Note: the PDK is modified. The flow below ran on IHP SG13G2 with a modified .lib file, in which the cells' delays, pin capacitances and power were randomly rescaled. The results are therefore not those of the original IHP SG13G2. The other PDK files (.lef, .gds, wire RC) are unchanged.

==> config.mk <==
export PLATFORM = ihp-sg13g2
export DESIGN_NAME = pin_lock_ctrl
export DESIGN_NICKNAME = d
export VERILOG_FILES = /design/src/rtl/pin_lock_pkg.sv /design/src/rtl/lock_timer.sv /design/src/rtl/pin_lock_ctrl.sv
export SDC_FILE = /design/constraint.sdc
export NUM_CORES = 1
export LEC_CHECK = 0
export BUFFER_PORTS_ARGS = -buffer_cell sg13g2_buf_1
export CAP_MARGIN = 5
export CORE_MARGIN = 35
export CORE_UTILIZATION = 45
export DETAILED_ROUTE_END_ITERATION = 16
export GPL_TIMING_DRIVEN = 1
export LIB_FILES = /design/modified/sg13g2_stdcell_typ_1p20V_25C.lib
export PLACE_DENSITY = 0.66
export SETUP_SLACK_MARGIN = 0.3
export SLEW_MARGIN = 20
export SYNTH_ARGS = -nofsm -noshare
export SYNTH_HDL_FRONTEND = slang
export SYNTH_SLANG_ARGS = --single-unit
==> constraint.sdc <==
create_clock -name clk_500Hz -period 4.4 [get_ports clk_500Hz]
set_clock_uncertainty 0.05 [all_clocks]
set_input_delay 0.44 -clock clk_500Hz [delete_from_list [all_inputs] [get_ports clk_500Hz]]
set_output_delay 0.44 -clock clk_500Hz [all_outputs]
set_load 0.03 [all_outputs]
==> src/rtl/pin_lock_pkg.sv <==
// Shared definitions for the PIN lock controller: FSM state encoding,
// seconds prescaler length, blank digit code and a BCD validity helper.
package pin_lock_pkg;

    typedef enum logic [2:0] {
        LOCKED   = 3'd0,
        CHECK    = 3'd1,
        UNLOCKED = 3'd2,
        FAIL     = 3'd3,
        LOCKOUT  = 3'd4
    } lock_state_t;

    // clk_500Hz cycles per displayed second
    localparam int TICKS_PER_SEC = 500;
    localparam int PRE_W         = $clog2(TICKS_PER_SEC);

    // Digit code the 7-seg path uses for an empty position; never a PIN digit
    localparam logic [3:0] BLANK_DIGIT = 4'hF;

    // True when every nibble of a PIN is a decimal digit 0..9
    function automatic logic is_bcd_pin(input logic [15:0] pin);
        logic ok;
        ok = 1'b1;
        for (int i = 0; i < 4; i++) begin
            if ((pin[4*i +: 4] == BLANK_DIGIT) || (pin[4*i +: 4] > 4'd9)) begin
                ok = 1'b0;
            end
        end
        return ok;
    endfunction

endpackage

==> src/rtl/lock_timer.sv <==
// Loadable down-counter with a done flag and a seconds prescaler.
// The counter holds (remaining ticks - 1); the prescaler and seconds
// counter are loaded so that secs always equals ceil(remaining / 500).
module lock_timer
    import pin_lock_pkg::*;
#(
    parameter int TW = 13
) (
    input  logic             clk_500Hz,
    input  logic             rst,
    input  logic             load,
    input  logic [TW-1:0]    load_val,
    input  logic [PRE_W-1:0] load_pre,
    input  logic [TW-1:0]    load_secs,
    input  logic             show_secs,
    output logic             done,
    output logic [3:0]       secs_left
);

    logic [TW-1:0]    cnt;
    logic [PRE_W-1:0] pre;
    logic [TW-1:0]    secs;
    logic             show;

    // Load on state entry, otherwise count down and stop at zero
    always_ff @(posedge clk_500Hz) begin
        if (rst) begin
            cnt  <= '0;
            pre  <= '0;
            secs <= '0;
            show <= 1'b0;
        end else if (load) begin
            cnt  <= load_val;
            pre  <= load_pre;
            secs <= load_secs;
            show <= show_secs;
        end else if (cnt != '0) begin
            cnt <= cnt - 1'b1;
            if (pre == '0) begin
                pre  <= PRE_W'(TICKS_PER_SEC - 1);
                secs <= secs - 1'b1;
            end else begin
                pre <= pre - 1'b1;
            end
        end
    end

    // Done flag and saturated seconds display
    always_comb begin
        done      = (cnt == '0);
        secs_left = 4'd0;
        if (show) begin
            secs_left = (secs > TW'(9)) ? 4'd9 : secs[3:0];
        end
    end

endmodule

==> src/rtl/pin_lock_ctrl.sv <==
// PIN lock controller: compares the PIN from the keypad decoder with the
// stored PIN and runs the lock FSM (unlock window, failed-attempt count,
// timed lockout). All outputs are registered from the next state.
// Optional PIN change while unlocked: define PIN_LOCK_CHANGE_EN.
module pin_lock_ctrl
    import pin_lock_pkg::*;
#(
    parameter logic [15:0] DEFAULT_PIN   = 16'h1234,
    parameter int          MAX_TRIES     = 3,
    parameter int          UNLOCK_TICKS  = 2500,
    parameter int          FAIL_TICKS    = 500,
    parameter int          LOCKOUT_TICKS = 5000
) (
    input  logic        clk_500Hz,
    input  logic        rst,
    input  logic [15:0] userPin,
    input  logic        validPin,
    output logic        status,
    output logic        unlocked,
    output logic        fail,
    output logic        alarm,
    output logic [3:0]  tries_left,
    output logic [3:0]  secs_left
);

    localparam int MAX_UF    = (UNLOCK_TICKS > FAIL_TICKS) ? UNLOCK_TICKS : FAIL_TICKS;
    localparam int MAX_TICKS = (MAX_UF > LOCKOUT_TICKS) ? MAX_UF : LOCKOUT_TICKS;
    localparam int TW        = (MAX_TICKS > 1) ? $clog2(MAX_TICKS) : 1;

    localparam logic [3:0]       TRIES_INIT   = 4'(MAX_TRIES);
    localparam logic [TW-1:0]    UNLOCK_LOAD  = TW'(UNLOCK_TICKS - 1);
    localparam logic [TW-1:0]    UNLOCK_SECS  = TW'((UNLOCK_TICKS - 1) / TICKS_PER_SEC + 1);
    localparam logic [PRE_W-1:0] UNLOCK_PRE   = PRE_W'((UNLOCK_TICKS - 1) % TICKS_PER_SEC);
    localparam logic [TW-1:0]    FAIL_LOAD    = TW'(FAIL_TICKS - 1);
    localparam logic [TW-1:0]    LOCKOUT_LOAD = TW'(LOCKOUT_TICKS - 1);
    localparam logic [TW-1:0]    LOCKOUT_SECS = TW'((LOCKOUT_TICKS - 1) / TICKS_PER_SEC + 1);
    localparam logic [PRE_W-1:0] LOCKOUT_PRE  = PRE_W'((LOCKOUT_TICKS - 1) % TICKS_PER_SEC);

    lock_state_t      state, next;
    logic [15:0]      pin_q;
    logic [15:0]      stored_pin;
    logic [3:0]       tries_q, tries_d;
    logic             timer_load;
    logic [TW-1:0]    load_val;
    logic [PRE_W-1:0] load_pre;
    logic [TW-1:0]    load_secs;
    logic             show_secs;
    logic             timer_done;

`ifdef PIN_LOCK_CHANGE_EN
    logic pin_we;

    // Stored PIN is rewritten only by a well-formed BCD entry while unlocked
    always_ff @(posedge clk_500Hz) begin
        if (rst) begin
            stored_pin <= DEFAULT_PIN;
        end else if (pin_we) begin
            stored_pin <= userPin;
        end
    end
`else
    assign stored_pin = DEFAULT_PIN;
`endif

    // Next state and next attempt count
    always_comb begin
        next    = state;
        tries_d = tries_q;
`ifdef PIN_LOCK_CHANGE_EN
        pin_we  = 1'b0;
`endif
        unique case (state)
            LOCKED: begin
                if (validPin) next = CHECK;
            end
            CHECK: begin
                if (pin_q == stored_pin) begin
                    next    = UNLOCKED;
                    tries_d = TRIES_INIT;
                end else if (tries_q > 4'd1) begin
                    next    = FAIL;
                    tries_d = tries_q - 4'd1;
                end else begin
                    next    = LOCKOUT;
                    tries_d = 4'd0;
                end
            end
            UNLOCKED: begin
                if (validPin) begin
                    next = LOCKED;
`ifdef PIN_LOCK_CHANGE_EN
                    pin_we = is_bcd_pin(userPin);
`endif
                end else if (timer_done) begin
                    next = LOCKED;
                end
            end
            FAIL: begin
                if (timer_done) next = LOCKED;
            end
            LOCKOUT: begin
                if (timer_done) begin
                    next    = LOCKED;
                    tries_d = TRIES_INIT;
                end
            end
            default: next = LOCKED;
        endcase
    end

    // Timer reload values for the state being entered
    always_comb begin
        timer_load = (next != state);
        load_val   = '0;
        load_pre   = '0;
        load_secs  = '0;
        show_secs  = 1'b0;
        case (next)
            UNLOCKED: begin
                load_val  = UNLOCK_LOAD;
                load_pre  = UNLOCK_PRE;
                load_secs = UNLOCK_SECS;
                show_secs = 1'b1;
            end
            FAIL: begin
                load_val = FAIL_LOAD;
            end
            LOCKOUT: begin
                load_val  = LOCKOUT_LOAD;
                load_pre  = LOCKOUT_PRE;
                load_secs = LOCKOUT_SECS;
                show_secs = 1'b1;
            end
            default: ;
        endcase
    end

    // State, captured PIN, attempt count and registered indicators
    always_ff @(posedge clk_500Hz) begin
        if (rst) begin
            state    <= LOCKED;
            pin_q    <= '0;
            tries_q  <= TRIES_INIT;
            status   <= 1'b0;
            unlocked <= 1'b0;
            fail     <= 1'b0;
            alarm    <= 1'b0;
        end else begin
            state   <= next;
            tries_q <= tries_d;
            if ((state == LOCKED) && validPin) pin_q <= userPin;
            status   <= (next == CHECK) || (next == FAIL) || (next == LOCKOUT);
            unlocked <= (next == UNLOCKED);
            fail     <= (next == FAIL);
            alarm    <= (next == LOCKOUT);
        end
    end

    assign tries_left = tries_q;

    lock_timer #(
        .TW(TW)
    ) u_timer (
        .clk_500Hz (clk_500Hz),
        .rst       (rst),
        .load      (timer_load),
        .load_val  (load_val),
        .load_pre  (load_pre),
        .load_secs (load_secs),
        .show_secs (show_secs),
        .done      (timer_done),
        .secs_left (secs_left)
    );

endmodule

==> ihp-sg13g2_excerpts/config.mk <==
# Some lines of ihp-sg13g2/config.mk
# A value set with ?= is a default, which the design's own settings replace.
export DONT_USE_CELLS += \
sg13g2_lgcp_1 \
sg13g2_sighold \
sg13g2_slgcp_1 \
sg13g2_dfrbp_2
export IO_PLACER_V ?= Metal2
export IO_PLACER_H ?= Metal3
export CORE_MARGIN ?= 17.5
export PLACE_DENSITY ?= 0.65
export MIN_ROUTING_LAYER    ?= Metal2
export MAX_ROUTING_LAYER    ?= Metal5
==> ihp-sg13g2_excerpts/tech.lef <==
# Some lines of ihp-sg13g2/lef/sg13g2_tech.lef
LAYER Metal1
  TYPE ROUTING ;
  DIRECTION HORIZONTAL ;
  PITCH 0.42 ;
  WIDTH 0.16 ;
END Metal1
LAYER Metal2
  TYPE ROUTING ;
  DIRECTION VERTICAL ;
  PITCH 0.48 ;
  WIDTH 0.20 ;
END Metal2
LAYER Metal3
  TYPE ROUTING ;
  DIRECTION HORIZONTAL ;
  PITCH 0.42 ;
  WIDTH 0.20 ;
END Metal3
LAYER Metal4
  TYPE ROUTING ;
  DIRECTION VERTICAL ;
  PITCH 0.48 ;
  WIDTH 0.20 ;
END Metal4
LAYER Metal5
  TYPE ROUTING ;
  DIRECTION HORIZONTAL ;
  PITCH 0.42 ;
  WIDTH 0.20 ;
END Metal5
# Some lines of ihp-sg13g2/lef/sg13g2_stdcell.lef
SITE CoreSite
  CLASS CORE ;
  SIZE 0.48 BY 3.78 ;
END CoreSite
==> ihp-sg13g2_excerpts/setRC.tcl <==
# Some lines of ihp-sg13g2/setRC.tcl
# Resistance in kohm and capacitance in pF, per um of wire. Final timing uses extracted values instead.
set_layer_rc -layer Metal2 -resistance 2.53519E-03 -capacitance 1.69121E-04
set_layer_rc -layer Metal3 -resistance 1.54329E-03 -capacitance 1.82832E-04
set_layer_rc -layer Metal4 -resistance 6.31424E-04 -capacitance 1.66454E-04
set_layer_rc -layer Metal5 -resistance 6.84051E-04 -capacitance 8.57431E-05
set_wire_rc -signal -resistance 2.07259E-03 -capacitance 1.73072E-04
set_wire_rc -clock -resistance 2.48603E-03 -capacitance 1.44812E-04
==> ihp-sg13g2_excerpts/modified/cells.lib <==
/* Modified .lib (not the original IHP SG13G2 values) */
/* An excerpt, not the whole library; the values are the modified ones that the flow read. It holds,
   for a selection of cell families, the type with the most total area after synthesis of the first
   run. It also covers part of the worst setup path after synthesis of the first run. Delay tables
   are given for some arcs of that path, cut to the rows and columns near its slews and loads.
   Further tables are examples, with their first few index points only. Everything else is left out.
   */
/* /design/modified/sg13g2_stdcell_typ_1p20V_25C.lib (modified) */
library (sg13g2_stdcell_typ_1p20V_25C) {
  delay_model : table_lookup;
  capacitive_load_unit (1,pf);
  leakage_power_unit : "1pW";
  time_unit : "1ns";
  voltage_unit : "1V";
  input_threshold_pct_fall : 50;
  input_threshold_pct_rise : 50;
  nom_voltage : 1.2;
  output_threshold_pct_fall : 50;
  output_threshold_pct_rise : 50;
  slew_lower_threshold_pct_fall : 20;
  slew_lower_threshold_pct_rise : 20;
  slew_upper_threshold_pct_fall : 80;
  slew_upper_threshold_pct_rise : 80;
  power_lut_template (POWER_7x7ds1) {
    variable_1 : input_transition_time;
    variable_2 : total_output_net_capacitance;
  }
  lu_table_template (TIMING_DELAY_7x7ds1) {
    variable_1 : input_net_transition;
    variable_2 : total_output_net_capacitance;
  }
  power_lut_template (passive_POWER_7x1ds1) {
    variable_1 : input_transition_time;
  }
  cell (sg13g2_a21oi_1) {
    area : 9.072;
    cell_leakage_power : 143.096;
    pin (Y) {
      direction : "output";
      function : "!((A1*A2)+B1)";
      max_capacitance : 0.3;
      timing () {
        related_pin : "A1";
        timing_sense : negative_unate;
        timing_type : combinational;
        cell_rise (TIMING_DELAY_7x7ds1) {
          index_1 ("0.0186, 0.0966, 0.174");
          index_2 ("0.001, 0.0234, 0.039");
          values ( \
            "0.0558231, 0.212657, 0.319796", \
            "0.0864509, 0.251283, 0.358927", \
            "0.103217, 0.283758, 0.392771" \
          );
        }
      }
      internal_power () {
        related_pin : "B1";
        rise_power (POWER_7x7ds1) {
          index_1 ("0.0186, 0.0966, 0.174");
          index_2 ("0.001, 0.0234, 0.039");
          values ( \
            "0.00240321, 0.0028827, 0.00283847", \
            "0.00233951, 0.00261601, 0.00266748", \
            "0.00250454, 0.00253398, 0.00259774" \
          );
        }
      }
    }
    pin (A1) {
      direction : "input";
      capacitance : 0.00289336;
    }
    pin (A2) {
      direction : "input";
      capacitance : 0.00292751;
    }
    pin (B1) {
      direction : "input";
      capacitance : 0.00276316;
    }
  }
  cell (sg13g2_and2_1) {
    area : 9.072;
    cell_leakage_power : 158.251;
    pin (X) {
      direction : "output";
      function : "(A*B)";
      max_capacitance : 0.3;
    }
    pin (A) {
      direction : "input";
      capacitance : 0.00216118;
    }
    pin (B) {
      direction : "input";
      capacitance : 0.0021557;
    }
  }
  cell (sg13g2_and3_1) {
    area : 12.7008;
    pin (X) {
      direction : "output";
      function : "(A*B*C)";
      max_capacitance : 0.3;
      timing () {
        related_pin : "A";
        timing_sense : positive_unate;
        timing_type : combinational;
        cell_rise (TIMING_DELAY_7x7ds1) {
          index_1 ("0.3294, 0.6408, 1.263");
          index_2 ("0.001, 0.0234");
          values ( \
            "0.240913, 0.348871", \
            "0.30515, 0.423195", \
            "0.391994, 0.528987" \
          );
        }
      }
    }
    pin (A) {
      direction : "input";
      capacitance : 0.00215536;
    }
    pin (B) {
      direction : "input";
      capacitance : 0.00213725;
    }
    pin (C) {
      direction : "input";
      capacitance : 0.00214411;
    }
  }
  cell (sg13g2_buf_1) {
    area : 7.2576;
    cell_leakage_power : 69.4997;
    pin (X) {
      direction : "output";
      function : "A";
      max_capacitance : 0.3;
    }
    pin (A) {
      direction : "input";
      capacitance : 0.00165227;
    }
  }
  cell (sg13g2_buf_2) {
    area : 9.072;
    pin (X) {
      direction : "output";
      function : "A";
      max_capacitance : 0.6;
      timing () {
        related_pin : "A";
        timing_sense : positive_unate;
        timing_type : combinational;
        cell_rise (TIMING_DELAY_7x7ds1) {
          index_1 ("0.0966, 0.174");
          index_2 ("0.001, 0.0468");
          values ( \
            "0.144003, 0.253673", \
            "0.181309, 0.293261" \
          );
        }
      }
    }
    pin (A) {
      direction : "input";
      capacitance : 0.00191206;
    }
  }
  cell (sg13g2_dfrbpq_1) {
    area : 48.9888;
    cell_leakage_power : 357.361;
    pin (Q) {
      direction : "output";
      function : "IQ";
      max_capacitance : 0.3;
      timing () {
        related_pin : "CLK";
        timing_sense : non_unate;
        timing_type : rising_edge;
        cell_fall (TIMING_DELAY_7x7ds1) {
          index_1 ("0.0186, 0.0966, 0.174");
          index_2 ("0.001, 0.0234");
          values ( \
            "0.225256, 0.305312", \
            "0.280165, 0.360405", \
            "0.317078, 0.397276" \
          );
        }
      }
    }
    pin (CLK) {
      direction : "input";
      capacitance : 0.00216035;
      internal_power () {
        rise_power (passive_POWER_7x1ds1) {
          index_1 ("0.0186, 0.0966");
          values ( \
            "0.0122619, 0.0118332" \
          );
        }
      }
    }
    pin (D) {
      direction : "input";
      capacitance : 0.0011073;
    }
    pin (RESET_B) {
      direction : "input";
      capacitance : 0.00396759;
    }
    ff (IQ,IQN) {
      clear : "RESET_B'";
      clocked_on : "CLK";
      next_state : "D";
    }
  }
  cell (sg13g2_inv_1) {
    area : 5.4432;
    cell_leakage_power : 45.3623;
    pin (Y) {
      direction : "output";
      function : "!(A)";
      max_capacitance : 0.3;
      timing () {
        related_pin : "A";
        timing_sense : negative_unate;
        timing_type : combinational;
        cell_rise (TIMING_DELAY_7x7ds1) {
          index_1 ("0.0186, 0.0966, 0.174");
          index_2 ("0.001, 0.0234, 0.039");
          values ( \
            "0.0255002, 0.105272, 0.15889", \
            "0.0493934, 0.15795, 0.213704", \
            "0.0613295, 0.199677, 0.261934" \
          );
        }
      }
    }
    pin (A) {
      direction : "input";
      capacitance : 0.00283878;
    }
  }
  cell (sg13g2_nand2_1) {
    area : 7.2576;
    cell_leakage_power : 47.9349;
    pin (Y) {
      direction : "output";
      function : "!(A*B)";
      max_capacitance : 0.3;
      internal_power () {
        related_pin : "B";
        rise_power (POWER_7x7ds1) {
          index_1 ("0.0186, 0.0966, 0.174");
          index_2 ("0.001, 0.0234");
          values ( \
            "0.00168797, 0.00181564", \
            "0.00155596, 0.00169785", \
            "0.00165664, 0.00164448" \
          );
        }
      }
    }
    pin (A) {
      direction : "input";
      capacitance : 0.00230874;
    }
    pin (B) {
      direction : "input";
      capacitance : 0.0023825;
    }
  }
  cell (sg13g2_nand2_2) {
    area : 10.8864;
    pin (Y) {
      direction : "output";
      function : "!(A*B)";
      max_capacitance : 0.6;
      timing () {
        related_pin : "A";
        timing_sense : negative_unate;
        timing_type : combinational;
        cell_fall (TIMING_DELAY_7x7ds1) {
          index_1 ("0.0186, 0.0966");
          index_2 ("0.001, 0.0468, 0.078");
          values ( \
            "0.0383074, 0.177312, 0.269079", \
            "0.0671566, 0.234441, 0.327324" \
          );
        }
      }
    }
    pin (A) {
      direction : "input";
      capacitance : 0.0044733;
    }
    pin (B) {
      direction : "input";
      capacitance : 0.0045705;
    }
  }
  cell (sg13g2_nor2_1) {
    area : 7.2576;
    cell_leakage_power : 72.1434;
    pin (Y) {
      direction : "output";
      function : "!(A+B)";
      max_capacitance : 0.3;
    }
    pin (A) {
      direction : "input";
      capacitance : 0.00291905;
    }
    pin (B) {
      direction : "input";
      capacitance : 0.0028023;
    }
  }
  cell (sg13g2_nor2b_1) {
    area : 9.072;
    pin (Y) {
      direction : "output";
      function : "!(A+!B_N)";
      max_capacitance : 0.3;
      timing () {
        related_pin : "B_N";
        timing_sense : positive_unate;
        timing_type : combinational;
        cell_rise (TIMING_DELAY_7x7ds1) {
          index_1 ("0.0186, 0.0966");
          index_2 ("0.001, 0.0234");
          values ( \
            "0.137311, 0.38811", \
            "0.201369, 0.452641" \
          );
        }
      }
    }
    pin (A) {
      direction : "input";
      capacitance : 0.00280654;
    }
    pin (B_N) {
      direction : "input";
      capacitance : 0.00217529;
    }
  }
  cell (sg13g2_o21ai_1) {
    area : 9.072;
    cell_leakage_power : 121.574;
    pin (Y) {
      direction : "output";
      function : "!((A1+A2)*B1)";
      max_capacitance : 0.3;
      timing () {
        related_pin : "A1";
        timing_sense : negative_unate;
        timing_type : combinational;
        cell_rise (TIMING_DELAY_7x7ds1) {
          index_1 ("0.174, 0.3294");
          index_2 ("0.001, 0.0234");
          values ( \
            "0.217518, 0.541991", \
            "0.267744, 0.638935" \
          );
        }
      }
    }
    pin (A1) {
      direction : "input";
      capacitance : 0.00266352;
    }
    pin (A2) {
      direction : "input";
      capacitance : 0.00263907;
    }
    pin (B1) {
      direction : "input";
      capacitance : 0.00253561;
    }
  }
  cell (sg13g2_or2_1) {
    area : 9.072;
    cell_leakage_power : 127.533;
    pin (X) {
      direction : "output";
      function : "(A+B)";
      max_capacitance : 0.3;
      timing () {
        related_pin : "A";
        timing_sense : positive_unate;
        timing_type : combinational;
        cell_rise (TIMING_DELAY_7x7ds1) {
          index_1 ("0.0186, 0.0966, 0.174");
          index_2 ("0.001, 0.0234, 0.039");
          values ( \
            "0.0636944, 0.138245, 0.187325", \
            "0.105689, 0.180832, 0.229971", \
            "0.132772, 0.208896, 0.257989" \
          );
        }
      }
    }
    pin (A) {
      direction : "input";
      capacitance : 0.00232062;
    }
    pin (B) {
      direction : "input";
      capacitance : 0.00215929;
    }
  }
  cell (sg13g2_tiehi) {
    area : 7.2576;
    cell_leakage_power : 51.0982;
    pin (L_HI) {
      direction : "output";
      function : "1";
    }
  }
  cell (sg13g2_xor2_1) {
    area : 14.5152;
    cell_leakage_power : 123.827;
    pin (X) {
      direction : "output";
      function : "(A^B)";
      max_capacitance : 0.3;
      timing () {
        related_pin : "A";
        timing_sense : non_unate;
        timing_type : combinational;
        cell_rise (TIMING_DELAY_7x7ds1) {
          index_1 ("0.0186, 0.0966");
          index_2 ("0.001, 0.0234");
          values ( \
            "0.0798676, 0.259307", \
            "0.118782, 0.304323" \
          );
        }
      }
    }
    pin (A) {
      direction : "input";
      capacitance : 0.00499838;
    }
    pin (B) {
      direction : "input";
      capacitance : 0.00446798;
    }
  }
}
The following results are with the modified .lib, not the original.
# After elaboration in Yosys (flattened, before gate mapping)
# Index checks and enable logic that the tools add are counted.
# totals
wordCells	66
output_inout_bits	12
ram_bits	0
in_bits	19
mem_count	0
regBits	63
latchBits	0
mem_bits_ro	0
# op_classes
magnitude_cmp	2
mux	24
addsub	4
eq_ne	11
shifts	0
n_div	0
n_mul	0
reduce_logical	14
bitwise_logic	0
# ops
op	n
2-to-1 mux 13 bit	5
one-hot mux 13 bit (3 select lines)	1
2-to-1 mux 9 bit	4
subtractor 13 x 1 -> 13 bit, second input constant	2
2-to-1 mux 4 bit	5
== test 16 x 13 -> 1 bit, second input constant	1
one-hot mux 4 bit (2 select lines)	2
2-to-1 mux 3 bit	5
> comparator 13 x 4 -> 1 bit, second input constant	1
logical NOT 13 bit	1
nonzero test 13 bit	1
== test 3 x 2 -> 1 bit, second input constant	4
one-hot mux 3 bit (4 select lines)	1
logical NOT 9 bit	1
subtractor 9 x 1 -> 9 bit, second input constant	1
== test 3 x 1 -> 1 bit, second input constant	2
== test 3 bit, second input constant	2
nonzero test 2 bit	3
> comparator 4 x 1 -> 1 bit, second input constant	1
AND reduction 2 bit	2
OR reduction 2 bit	2
subtractor 4 x 1 -> 4 bit, second input constant	1
logical NOT 3 bit	1
inequality test 3 bit	1
other kinds (4)	5

# Logic depth before layout (Yosys ltp)
# Gate-level depths: netlist of the first run.
# logic_depth
ltp_word	8
mapped_depth	9
mapped_depth_nobuf	6

# Hierarchy
# Synthesis of the first run repeated with hierarchy kept, for this count alone.
# unflattened
hier_cells	440
hier_area_um2	6715.1
# by_module_without_submodules
module	seq_area_each_um2	area_each_um2	instances	cells_per_inst
lock_timer	1763.6	4327.3	1	288
pin_lock_ctrl	1273.7	2387.7	1	152

# Least setup slack after synthesis of the first run
# Ideal clock, no wire load.
# synth_timing
kind	reg2reg
startpoint	register u_timer.cnt[0]
endpoint	register tries_q[1], in the netlist tries_left[1]
setup_slack_ns	2.160
path_buffers	2
setup_ns	0.195
arrival_ns	1.995
path_stages_with_launch	9
required_time_ns	4.155
synth_period_minus_slack_ns	2.240
cell_sequence	dfrbpq_1 -> nor4_2 -> and3_1 -> buf_8 -> nand2_2 -> o21ai_1 -> buf_2 -> nor2b_1 -> o21ai_1
# synth_between
elab_chain_len	3
# synth_lines
element	line_no	rtl
from (decl)	lock_timer.sv:20	logic [TW-1:0] cnt;
from (signal assigned)	lock_timer.sv:33	cnt <= load_val;
from (signal assigned)	lock_timer.sv:38	cnt <= cnt - 1'b1;
logical NOT 13 bit	lock_timer.sv:50	done = (cnt == '0);
inequality test 2 bit (no source line)	n/a	
AND reduction 2 bit (no source line)	n/a	
to (signal assigned)	pin_lock_ctrl.sv:150	tries_q <= tries_d;
to (decl)	pin_lock_ctrl.sv:42	logic [3:0] tries_q, tries_d;
# No other way between the ends.
# A chain may end at the register's enable or synchronous reset.

# Worst setup path after layout of the first run
# layout_timing
startpoint	register u_timer.secs[4]
endpoint	output port secs_left[1]
# layout_between
elab_chain_len	3
# layout_lines
element	line_no	rtl
from (decl)	lock_timer.sv:22	logic [TW-1:0] secs;
from (signal assigned)	lock_timer.sv:35	secs <= load_secs;
from (signal assigned)	lock_timer.sv:41	secs <= secs - 1'b1;
> comparator 13 x 4 -> 1 bit	lock_timer.sv:53	secs_left = (secs > TW'(9)) ? 4'd9 : secs[3:0];
2-to-1 mux 4 bit	lock_timer.sv:53	
2-to-1 mux 4 bit	lock_timer.sv:52	if (show) begin
to (decl)	pin_lock_ctrl.sv:23	output logic [3:0] secs_left
# No other way between the ends.

# Use of the excerpt's cells after synthesis of the first run
# synth_cells_by_type
lib_cell	n	area_um2
dfrbpq_1	62	3037.3
a21oi_1	57	517.1
nand2_1	57	413.7
o21ai_1	30	272.2
nor2_1	36	261.3
and2_1	13	117.9
xor2_1	8	116.1
buf_1	11	79.8
or2_1	8	72.6
inv_1	13	70.8
nor2b_1	7	63.5
and3_1	4	50.8
nand2_2	1	10.9
buf_2	1	9.1
tiehi	1	7.3
other types (15)	70	812.8
total	379	5913.1

# Worst setup path after synthesis of the first run, arc by arc
# Ideal clock, no wire load.
# synth_path_start
kind	reg2reg
launch_clk_at_ns	0.0000
# synth_arcs
lib_cell	arc	edges	in_slew_ns	load_pF	cell_delay_ns	out_arrival_ns
dfrbpq_1	CLK -> Q	rise -> fall	0.0000	0.0154	0.2636	0.2636
nor4_2	A -> Y	fall -> rise	0.0814	0.0139	0.3994	0.6630
and3_1	A -> X	rise -> rise	0.3417	0.0064	0.2694	0.9324
buf_8	A -> X	rise -> rise	0.0728	0.0232	0.1400	1.0724
nand2_2	A -> Y	rise -> fall	0.0424	0.0264	0.1289	1.2013
o21ai_1	A1 -> Y	fall -> rise	0.2098	0.0019	0.2432	1.4445
buf_2	A -> X	rise -> rise	0.1462	0.0180	0.2090	1.6535
nor2b_1	B_N -> Y	rise -> rise	0.0805	0.0028	0.2082	1.8617
o21ai_1	A2 -> Y	rise -> fall	0.1372	0.0011	0.1334	1.9951
# synth_capture
arrival_ns	1.9951
required_time_ns	4.1550
setup_slack_ns	2.1599

The following results are with the modified .lib, not the original.
==> flow_summary.toml, run 1 <==
[global_route]
grt_first_pass_wirelength_um = 16700
grt_use_total = 0.0427
largest_net_degree_at_the_start_of_global_routing = 17
antenna_found_initial = 0
overflow = 0
grt_pass1_vias = 2691

[job]
cap_violations = 0

[run_status]
violations_in_the_final_reports = "fanout limit"
status = "finished, violations left"

[placement]
place_congestion = 0.502
dp_hpwl_um = 8170
portBuffers = 30

[sta]
timing.final.hold_violations = 0
post-route-period-util = 0.695
drv_fanout = 1
setup_viols_final = 0
timing.final.max_slew_violations = 0
slew_worst_pin_ps = 765
fmax_mhz = 327
timing.slew.headroom = 0.695
totalNegativeSetupSlack_ps = 0
grt_setup_unrepaired = "false"
timing.hold.ws_ps = 140
min_period_ps = 3060

[setup_path]
cp.arrival_ps = 2570
crit_path_end_kind = "primary output"
cp_max_fo = 4
worst_r2r_endpoint = "u_timer.secs[0]$_SDFFE_PP0P_"
cp_common_cell = "and2_1"
worst_setup_path_start_kind = "flip-flop"
ff2ff_path_depth = 6
regToRegSetupSlack_ps = 1540
critical_path_class = "reg2out"
data_required_time_at_the_worst_endpoint_ps = 3910
timing.critical_path.cells = "nor4_1 > nand2b_1 > nor4_1 > and2_1 > and2_1 > and2_1 > buf_1"
critical_path.reg2reg.startpoint = "u_timer.cnt[0]$_SDFFE_PP0P_"
critical_path_max_stage_delay_ps = 420
slowest_stage = "nor4_1"

[floorplan]
die_width_um = 185
design.die.area_um2 = 34100
fp.coreArea_um2 = 12500
num_io_pins = 31
initial_cell_density_of_the_core = 0.472
rows = 29
tapcell.inserted = 0
die_y_um = 185

[cells_and_area]
antenna-diode-count = 0
syn_to_final_growth_pct = 16.9
final_layout_size_suffix_gt1_frac = 0.0451
finalNetCount = 507

[synth]
synth_largest_area_cell = "dfrbpq_1"
synth_simple_gate_area_frac = 0.252
synth.cell_area_um2 = 5910
xor_xnor_share_of_the_synthesized_area = 0.0319
yosysWarningCount = 1
synth-compound-area-share = 0.156
yosys_register_bits = 62
synth.top_cell.area_share = 0.514
syn-mean-instance-area_um2 = 15.6
seq_area_frac_synth = 0.514
postSynthCellCount = 379
post_synth_most_frequent_cells = "dfrbpq_1 (62), a21oi_1 (57), nand2_1 (57)"
yosysMostFrequentCell = "dfrbpq_1"
synth.top_cells.by_area = "dfrbpq_1 (51%), a21oi_1 (8.7%), nand2_1 (7.0%), o21ai_1 (4.6%), nor2_1 (4.4%)"
netlist-cell-type-count = 30
synth_top_flop_cell = "dfrbpq_1"
synth_comb_area_leader = "simple AND/OR/NAND/NOR gates"
synth.area.mux_share = 0

[route]
wirelength_um = 10300
route.detailed.vias_per_inst = 5.53
dr_total_vias = 2700
metal4WireLength_um = 227
route.detailed.wl_per_inst_um = 21.0
drt-pass1-iter-count = 4
drt-metal2-wl_um = 5510
metal3RoutedLength_um = 4530
drt-initial-drc-count = 150
drc_errors = 0
antenna_violating_nets_post_route = 0

[hold_path]
hp-class = "in2reg"
hold_start = "userPin[7]"
timing.hold.worst_path_depth = 3
hold_path_end = "pin_q[7]$_SDFFE_PP0P_"

[clock_network]
post-cts-setup-buffer-count = 0
cts_buffer_depth = 2
cts_resized = 0
path_clk_slew_ps = 50
tritoncts_clock_tree = "built"
clock-sinks = 62
worstSkewPairLatency_ps = 480
hold_buffers = 0
cts_root_buffer = "buf_4"
numCtsBuffers = 17
ctsHtreeMaxLevel = 4

[power_and_ir_drop]
power-per-cell-area_nw_per_um2 = 307
worst_ir_drop_on_vdd_uv = 5810
power.static_leakage_nw = 320
-- cells in the final DEF (no fill, tap or decap), types with 3 or more instances in the layout --
cell and count:
a21o_1 3, a21oi_1 57, a221oi_1 6, and2_1 13, and3_1 4, buf_1 46
buf_8 16, dfrbpq_1 62, inv_1 13, nand2_1 57, nand2b_1 13, nand3_1 10
nand3b_1 3, nor2_1 36, nor2b_1 7, nor3_1 10, nor4_1 8, o21ai_1 30
or2_1 8, tiehi 62, xnor2_1 5, xor2_1 8
-- layout make-up --
class                   count  area, um2
repair buffers             46        334
fillers                   733       5610
tie cells                  62        450
multi-input cells         285       2600
inverters                  14       78.0
flip-flops and latches     62       3040
clock buffers              19        410
-- worst max-delay path by stage --
stage                                       startpoint                            to  slack, ps  depth (start not counted)
after floorplan            u_timer.cnt[0]$_SDFFE_PP0P_    tries_left[1]$_SDFFE_PP1P_       2160                          8
after global placement     u_timer.cnt[0]$_SDFFE_PP0P_  u_timer.secs[0]$_SDFFE_PP0P_       1660                          6
after detailed placement   u_timer.cnt[0]$_SDFFE_PP0P_  u_timer.secs[0]$_SDFFE_PP0P_       1560                          6
after CTS                 u_timer.secs[4]$_SDFFE_PP0P_                  secs_left[1]       1310                          7
after global routing      u_timer.secs[4]$_SDFFE_PP0P_                  secs_left[1]        980                          7
final                     u_timer.secs[4]$_SDFFE_PP0P_                  secs_left[1]       1340                          7
-- routing by layer --
metal,share of wire,global-route usage,up-vias
Metal5,0,0,-
Metal4,0.022,0,0
Metal3,0.44,0.0683,27
Metal2,0.54,0.106,1184
Metal1,-,-,1489
-- cells by family after synthesis --
family	after synthesis
compound gates	97
other cells	1
flops	62
buf+inv	31
simple gates	175
xor+xnor	13
-- where the power goes --
| part | total, mW | switching (mW) | internal (mW) |
|---|---|---|---|
| registers | 1.08 | 0.0584 | 1.03 |
| clock network | 0.425 | 0.129 | 0.296 |
| logic | 0.611 | 0.340 | 0.270 |
| total | 2.12 | 0.527 | 1.59 |
-- worst max-delay path: cells and delay by family (launching register included) --
kind / cells / cell delay (ps)
buf+inv: 1 / 240
flops: 1 / 310
simple gates: 6 / 1540
-- metrics by stage --
stage	total power [mW]	area, um2	util	cells	setup WS (ps)
global route	2.24	6910	0.552	488	978
detailed placement	1.70	6500	0.519	469	1560
global placement	1.69	6500	0.519	469	1660
CTS	2.13	6910	0.552	488	1310
finish	2.12	6910	0.552	488	1340
floorplan	1.58	6360	-	440	2160
-- sequential cells by signal, indices dropped and copies added, names as in the netlist --
register / count
alarm: 1
fail: 1
pin_q: 16
state: 2
status: 1
tries_left: 4
u_timer.cnt: 13
u_timer.pre: 9
u_timer.secs: 13
u_timer.show: 1
unlocked: 1
Note: power is estimated with default switching activity, not from simulation.
==> inputs of run 2 (changes only) <==
Settings changed: PLACE_DENSITY 0.66 to 0.68.
Clock period 4.4 ns to 2.75 ns, I/O delays scaled along.
The following results are with the modified .lib, not the original.
==> run 2 against run 1 <==
  * The run ends with fanout limit, setup timing unresolved
  * Critical path type is now reg2reg
  * Worst setup slack worse by 1700 ps
  * Worst hold slack worse by 73 ps
  * Die area unchanged
  * Total power up 85%
  * Clock-buffer cell count unchanged
==> flow_summary.toml, run 2 (synthesis gave the netlist of run 1 again) <==
[run_status]
status = "finished, violations left"
violations_in_the_final_reports = "fanout limit, setup timing"

[route]
drt-pass1-iter-count = 4
route.detailed.wl_per_inst_um = 21.2
drc_errors = 0
dr_total_vias = 3101
drt-initial-drc-count = 131
antenna_violating_nets_post_route = 0
wirelength_um = 12100
route.detailed.vias_per_inst = 5.42

[sta]
post-route-period-util = 1.15
timing.final.hold_violations = 0
timing.final.max_slew_violations = 0
drv_fanout = 1
grt_setup_unrepaired = "true"
timing.hold.ws_ps = 67.4
timing.slew.headroom = 0.721
slew_worst_pin_ps = 700
min_period_ps = 3150
fmax_mhz = 317
layout_setup_ws_ps = -404
setup_viols_final = 11
totalNegativeSetupSlack_ps = -2410

[setup_path]
regToRegSetupSlack_ps = -400
cp.arrival_ps = 3390
cp_max_fo = 3
data_required_time_at_the_worst_endpoint_ps = 2990
ff2ff_path_depth = 22
critical_path_class = "reg2reg"
crit_path_end_kind = "flip-flop"
worst_setup_path_start_kind = "flip-flop"
worst_r2r_endpoint = "u_timer.secs[7]$_SDFFE_PP0P_"
critical_path.reg2reg.startpoint = "u_timer.secs[6]$_SDFFE_PP0P_"

[power_and_ir_drop]
p_seq_frac = 0.446
cellInternalPower_mw = 2.88
worst_ir_drop_on_vdd_uv = 10300
power-per-cell-area_nw_per_um2 = 499
clk_pwr_share = 0.175
switching_share = 0.266
power.switching_mw = 1.04
power.static_leakage_nw = 283
share_of_total_power_in_combinational_logic = 0.379
finalPower_mw = 3.92

[clock_network]
tritoncts_clock_tree = "built"
clock-sinks = 62
path_clk_slew_ps = 50
ctsHtreeMaxLevel = 4
numCtsBuffers = 17
cts_buffer_depth = 2
worstSkewPairLatency_ps = 490
cts_root_buffer = "buf_4"

[hold_path]
hold_path_end = "pin_q[0]$_SDFFE_PP0P_"
hold_start = "rst"
hp-class = "in2reg"
timing.hold.worst_path_depth = 2

[global_route]
grt_first_pass_wirelength_um = 18200
overflow = 0
grt_use_total = 0.0464
largest_net_degree_at_the_start_of_global_routing = 17
antenna_found_initial = 0
grt_pass1_vias = 2973

[placement]
placement.setup.worst_slack_ps = 374
portBuffers = 30
place_congestion = 0.502
detailed_place.area_um2 = 6600
dp_hpwl_um = 8050
cell_total_after_placement = 481

[cells_and_area]
stdcell_count = 572
fin_util = 0.627
regMostFlops = "pin_q"
reg.largest.list = "pin_q (16), u_timer.cnt (13), u_timer.secs (13)"
syn_to_final_growth_pct = 32.9
largest_register_ff_count = 16
layout.cells.most_common_list = "buf_1 (102), tiehi (62), dfrbpq_1 (59)"
finalNetCount = 591
final_layout_size_suffix_gt1_frac = 0.0874
area_of_all_sequential_standard_cells_um2 = 3040
multi_input_area_um2 = 2690
layout.cells.most_common = "buf_1"
filler_cell_count = 647
finalInstanceArea_um2 = 7860
antenna-diode-count = 0

[floorplan]
initial_cell_density_of_the_core = 0.472
design.die.area_um2 = 34100
die_width_um = 185
num_io_pins = 31
fp.coreArea_um2 = 12500
die_y_um = 185
rows = 29
tapcell.inserted = 0

[job]
cap_violations = 0
[run 2: cell count changes in the layout (fill, tap and decap cells not counted), moves of 5 or more]
cell           previous run  this run
buf_1                    46       102
nor4_1                    8         2
buf_2                     2         9
buf_8                    16        21
nor4_2                    1         7
dlygate4sd3_1             0        16
[run 2: layer usage]
metal | up-vias | global-route usage | wire length (um)
Metal1 | 1658 | - | -
Metal2 | 1352 | 0.121 | 6760
Metal3 | 89 | 0.0686 | 4840
Metal4 | 2 | 0.00181 | 529
Metal5 | - | 0 | 12
[run 2: cell type report]
type                    count  area share
repair buffers            130       0.151
multi-input cells         285       0.343
flip-flops and latches     62       0.387
inverters                  14     0.00993
clock buffers              19      0.0522
tie cells                  62      0.0573
[run 2: critical path, stage by stage, from the launching register on]
cell	delay, ps
dfrbpq_2	300
buf_1	120
buf_1	110
buf_1	100
buf_1	90
buf_1	100
buf_1	120
buf_1	110
buf_1	120
buf_1	120
buf_1	100
buf_1	90
buf_1	100
buf_1	100
buf_1	100
buf_1	110
buf_1	110
buf_1	120
buf_1	140
nor2_2	120
nand3_1	160
xor2_1	210
nor2_1	140
[run 2: power groups by stage]
stage / logic, mW / clock network, mW / registers [mW]
after floorplan: 0.793 / 0 / 1.74
after global placement: 0.992 / 0 / 1.75
after detailed placement: 1.00 / 0 / 1.76
after CTS: 1.20 / 0.697 / 1.74
after global routing: 1.63 / 0.739 / 1.76
final: 1.49 / 0.687 / 1.75
[run 2: what timing repair did]
item                                    CTS  global route
hold buffers                             16             0
endpoints found under the hold margin    16             0
endpoints found under the setup margin    4            20
pin swaps                                 5            10
resized for setup                        16            15
setup buffers                            24            32
[run 2: worst max-delay path by stage]
stage | startpoint | endpoint | slack (ps) | cells past startpoint
3_3_place_gp | u_timer.secs[4]$_SDFFE_PP0P_ | secs_left[2] | 400 | 7
5_1_grt | u_timer.secs[6]$_SDFFE_PP0P_ | u_timer.secs[8]$_SDFFE_PP0P_ | -580 | 18
4_1_cts | u_timer.secs[7]$_SDFFE_PP0P_ | secs_left[1] | 140 | 7
3_5_place_dp | u_timer.cnt[0]$_SDFFE_PP0P_ | tries_left[1]$_SDFFE_PP1P_ | 370 | 6
6_report | u_timer.secs[6]$_SDFFE_PP0P_ | u_timer.secs[7]$_SDFFE_PP0P_ | -400 | 22
2_1_floorplan | u_timer.cnt[0]$_SDFFE_PP0P_ | tries_left[1]$_SDFFE_PP1P_ | 510 | 8
==> inputs of run 3 (changes only) <==
Settings changed: CAP_MARGIN 5 to not set, CTS_BUF_LIST set to sg13g2_buf_8.
The following results are with the modified .lib, not the original.
==> run 3 against run 2 <==
  * The flow finishes with violations (fanout limit)
  * Clock-buffer cell count shrank 2
  * Combinational power shrank 16%
  * Wire length shrank 12%
  * Non-clock buffer count shrank 44
  * Worst setup slack gained 600 ps
  * Via count shrank 8.0%
  * First-iteration DRC count shrank 24%
  * Critical path depth shrank 13
  * Flip-flop and latch count is the same
  * Critical path type is now reg2out
  * Critical endpoint is now secs_left[1]
==> flow_summary.toml, run 3 (synthesis gave the netlist of run 1 again) <==
[floorplan]
design.die.area_um2 = 34100
fp.coreArea_um2 = 12500
initial_cell_density_of_the_core = 0.472
num_io_pins = 31
tapcell.inserted = 0
rows = 29
die_y_um = 185
die_width_um = 185

[power_and_ir_drop]
power.static_leakage_nw = 304
finalPower_mw = 3.68
power.switching_uw = 937
p_seq_frac = 0.476
switching_share = 0.255
cellInternalPower_mw = 2.74
clk_pwr_share = 0.184
power-per-cell-area_nw_per_um2 = 499
worst_ir_drop_on_vdd_uv = 7030
share_of_total_power_in_combinational_logic = 0.340

[placement]
portBuffers = 30
dp_hpwl_um = 8050
place_congestion = 0.502
cell_total_after_placement = 481
placement.setup.worst_slack_ps = 374

[clock_network]
cts_root_buffer = "buf_8"
tritoncts_clock_tree = "built"
clock-sinks = 62
cts_buffer_depth = 2
path_clk_slew_ps = 40
worstSkewPairLatency_ps = 340
ctsHtreeMaxLevel = 4
numCtsBuffers = 17
hold_buffers = 0

[sta]
layout_setup_ws_ps = 197
post-route-period-util = 0.928
setup_viols_final = 0
timing.final.max_slew_violations = 0
drv_fanout = 1
grt_setup_unrepaired = "true"
fmax_mhz = 392
timing.final.hold_violations = 0
totalNegativeSetupSlack_ps = 0
slew_worst_pin_ps = 678
min_period_ps = 2550
timing.slew.headroom = 0.729

[setup_path]
cp.arrival_ps = 2230
critical_path_max_stage_delay_ps = 290
worst_setup_path_start_kind = "flip-flop"
slowest_stage = "nor4_2"
critical_path_depth = 9
ff2ff_path_depth = 16
critical_path.reg2reg.startpoint = "u_timer.secs[7]$_SDFFE_PP0P_"
crit_path_end_kind = "primary output"
data_required_time_at_the_worst_endpoint_ps = 2420
worst_r2r_endpoint = "u_timer.secs[8]$_SDFFE_PP0P_"
timing.critical_path.cells = "nor4_2 > buf_1 > nand2b_1 > nor4_2 > buf_1 > and2_2 > and2_1 > and2_1 > buf_8"
regToRegSetupSlack_ps = 210
timing.critical_path.buf_inv = 3
critical_path.top_delay_family = "simple AND/OR/NAND/NOR gates"
critical_path.endpoint = "secs_left[1]"
cp_max_fo = 3
timing.critical_path.from = "u_timer.secs[7]$_SDFFE_PP0P_"
critical_path_class = "reg2out"

[global_route]
largest_net_degree_at_the_start_of_global_routing = 17
overflow = 0
grt_use_total = 0.0437
antenna_found_initial = 0
grt_first_pass_wirelength_um = 17100
grt_pass1_vias = 2839

[route]
dr_total_vias = 2853
route.detailed.wl_per_inst_um = 20.2
drt-pass1-iter-count = 4
antenna_violating_nets_post_route = 0
wirelength_um = 10700
drt-initial-drc-count = 100
route.detailed.vias_per_inst = 5.40
drc_errors = 0

[run_status]
status = "finished, violations left"
violations_in_the_final_reports = "fanout limit"

[cells_and_area]
finalNetCount = 547
multi_input_area_um2 = 2680
antenna-diode-count = 0
largest_register_ff_count = 16
final_layout_size_suffix_gt1_frac = 0.0852
layout.cells.most_common_list = "buf_1 (74), tiehi (62), dfrbpq_1 (58)"
regMostFlops = "pin_q"
layout.cells.most_common = "buf_1"
filler_cell_count = 695
fin_util = 0.588
stdcell_count = 528
reg.largest.list = "pin_q (16), u_timer.cnt (13), u_timer.secs (13)"
syn_to_final_growth_pct = 24.6
area_of_all_sequential_standard_cells_um2 = 3040

[hold_path]
hp-class = "in2reg"

[job]
cap_violations = 0
==> run 3: layout make-up <==
cell class | instances | share of cell area
clock buffer | 17 | 0.0544
clock inverter | 2 | 0.00148
inverter | 14 | 0.0106
multi-input combinational | 285 | 0.364
sequential | 62 | 0.413
tie | 62 | 0.0611
timing repair buffer | 86 | 0.0955
==> run 3: worst min-delay path by stage <==
stage / start / to / slack (ps) / cells after the start
final: userPin[6] / pin_q[6]$_SDFFE_PP0P_ / 130 / 3
after global routing: userPin[14] / pin_q[14]$_SDFFE_PP0P_ / 100 / 3
after CTS: userPin[10] / pin_q[10]$_SDFFE_PP0P_ / 110 / 3
after detailed placement: pin_q[11]$_SDFFE_PP0P_ / pin_q[11]$_SDFFE_PP0P_ / 360 / 2
after global placement: pin_q[10]$_SDFFE_PP0P_ / pin_q[10]$_SDFFE_PP0P_ / 360 / 2
after floorplan: pin_q[10]$_SDFFE_PP0P_ / pin_q[10]$_SDFFE_PP0P_ / 340 / 2
==> run 3: power by group through the flow <==
stage               Clock (mW)  Combinational, mW  Sequential [mW]
floorplan                    0              0.793             1.74
global placement             0              0.992             1.75
detailed placement           0               1.00             1.76
CTS                      0.691               1.16             1.74
global route             0.726               1.40             1.77
finish                   0.677               1.25             1.75
==> run 3: through the flow <==
| step | hold slack [ps] | area [um2] |
|---|---|---|
| after global routing | 103 | 7370 |
| after detailed placement | 362 | 6600 |
| final | 127 | 7370 |
| after floorplan | 341 | 6360 |
| after CTS | 106 | 7210 |
| after global placement | 357 | 6600 |
==> run 3: metal layers <==
layer   GRT usage  routed length (um)  up-vias
Metal4          0                 166        0
Metal3     0.0685                4520       36
Metal5          0                   0        -
Metal2      0.111                6000     1244
Metal1          -                   -     1573
==> run 3: worst register-to-register path, delay by kind of cell, from the launching register on <==
| kind | cells | stage delay (ps) |
|---|---|---|
| xor gates and xnor gates | 1 | 190 |
| and+or+nand+nor | 3 | 530 |
| DFF | 1 | 280 |
| buffers and inverters | 12 | 1290 |
==> run 3: repair_timing <==
item                                    CTS  global route
pin swaps                                 3             5
endpoints found under the setup margin    4            17
setup buffers                            20             8
resized for setup                        10            16
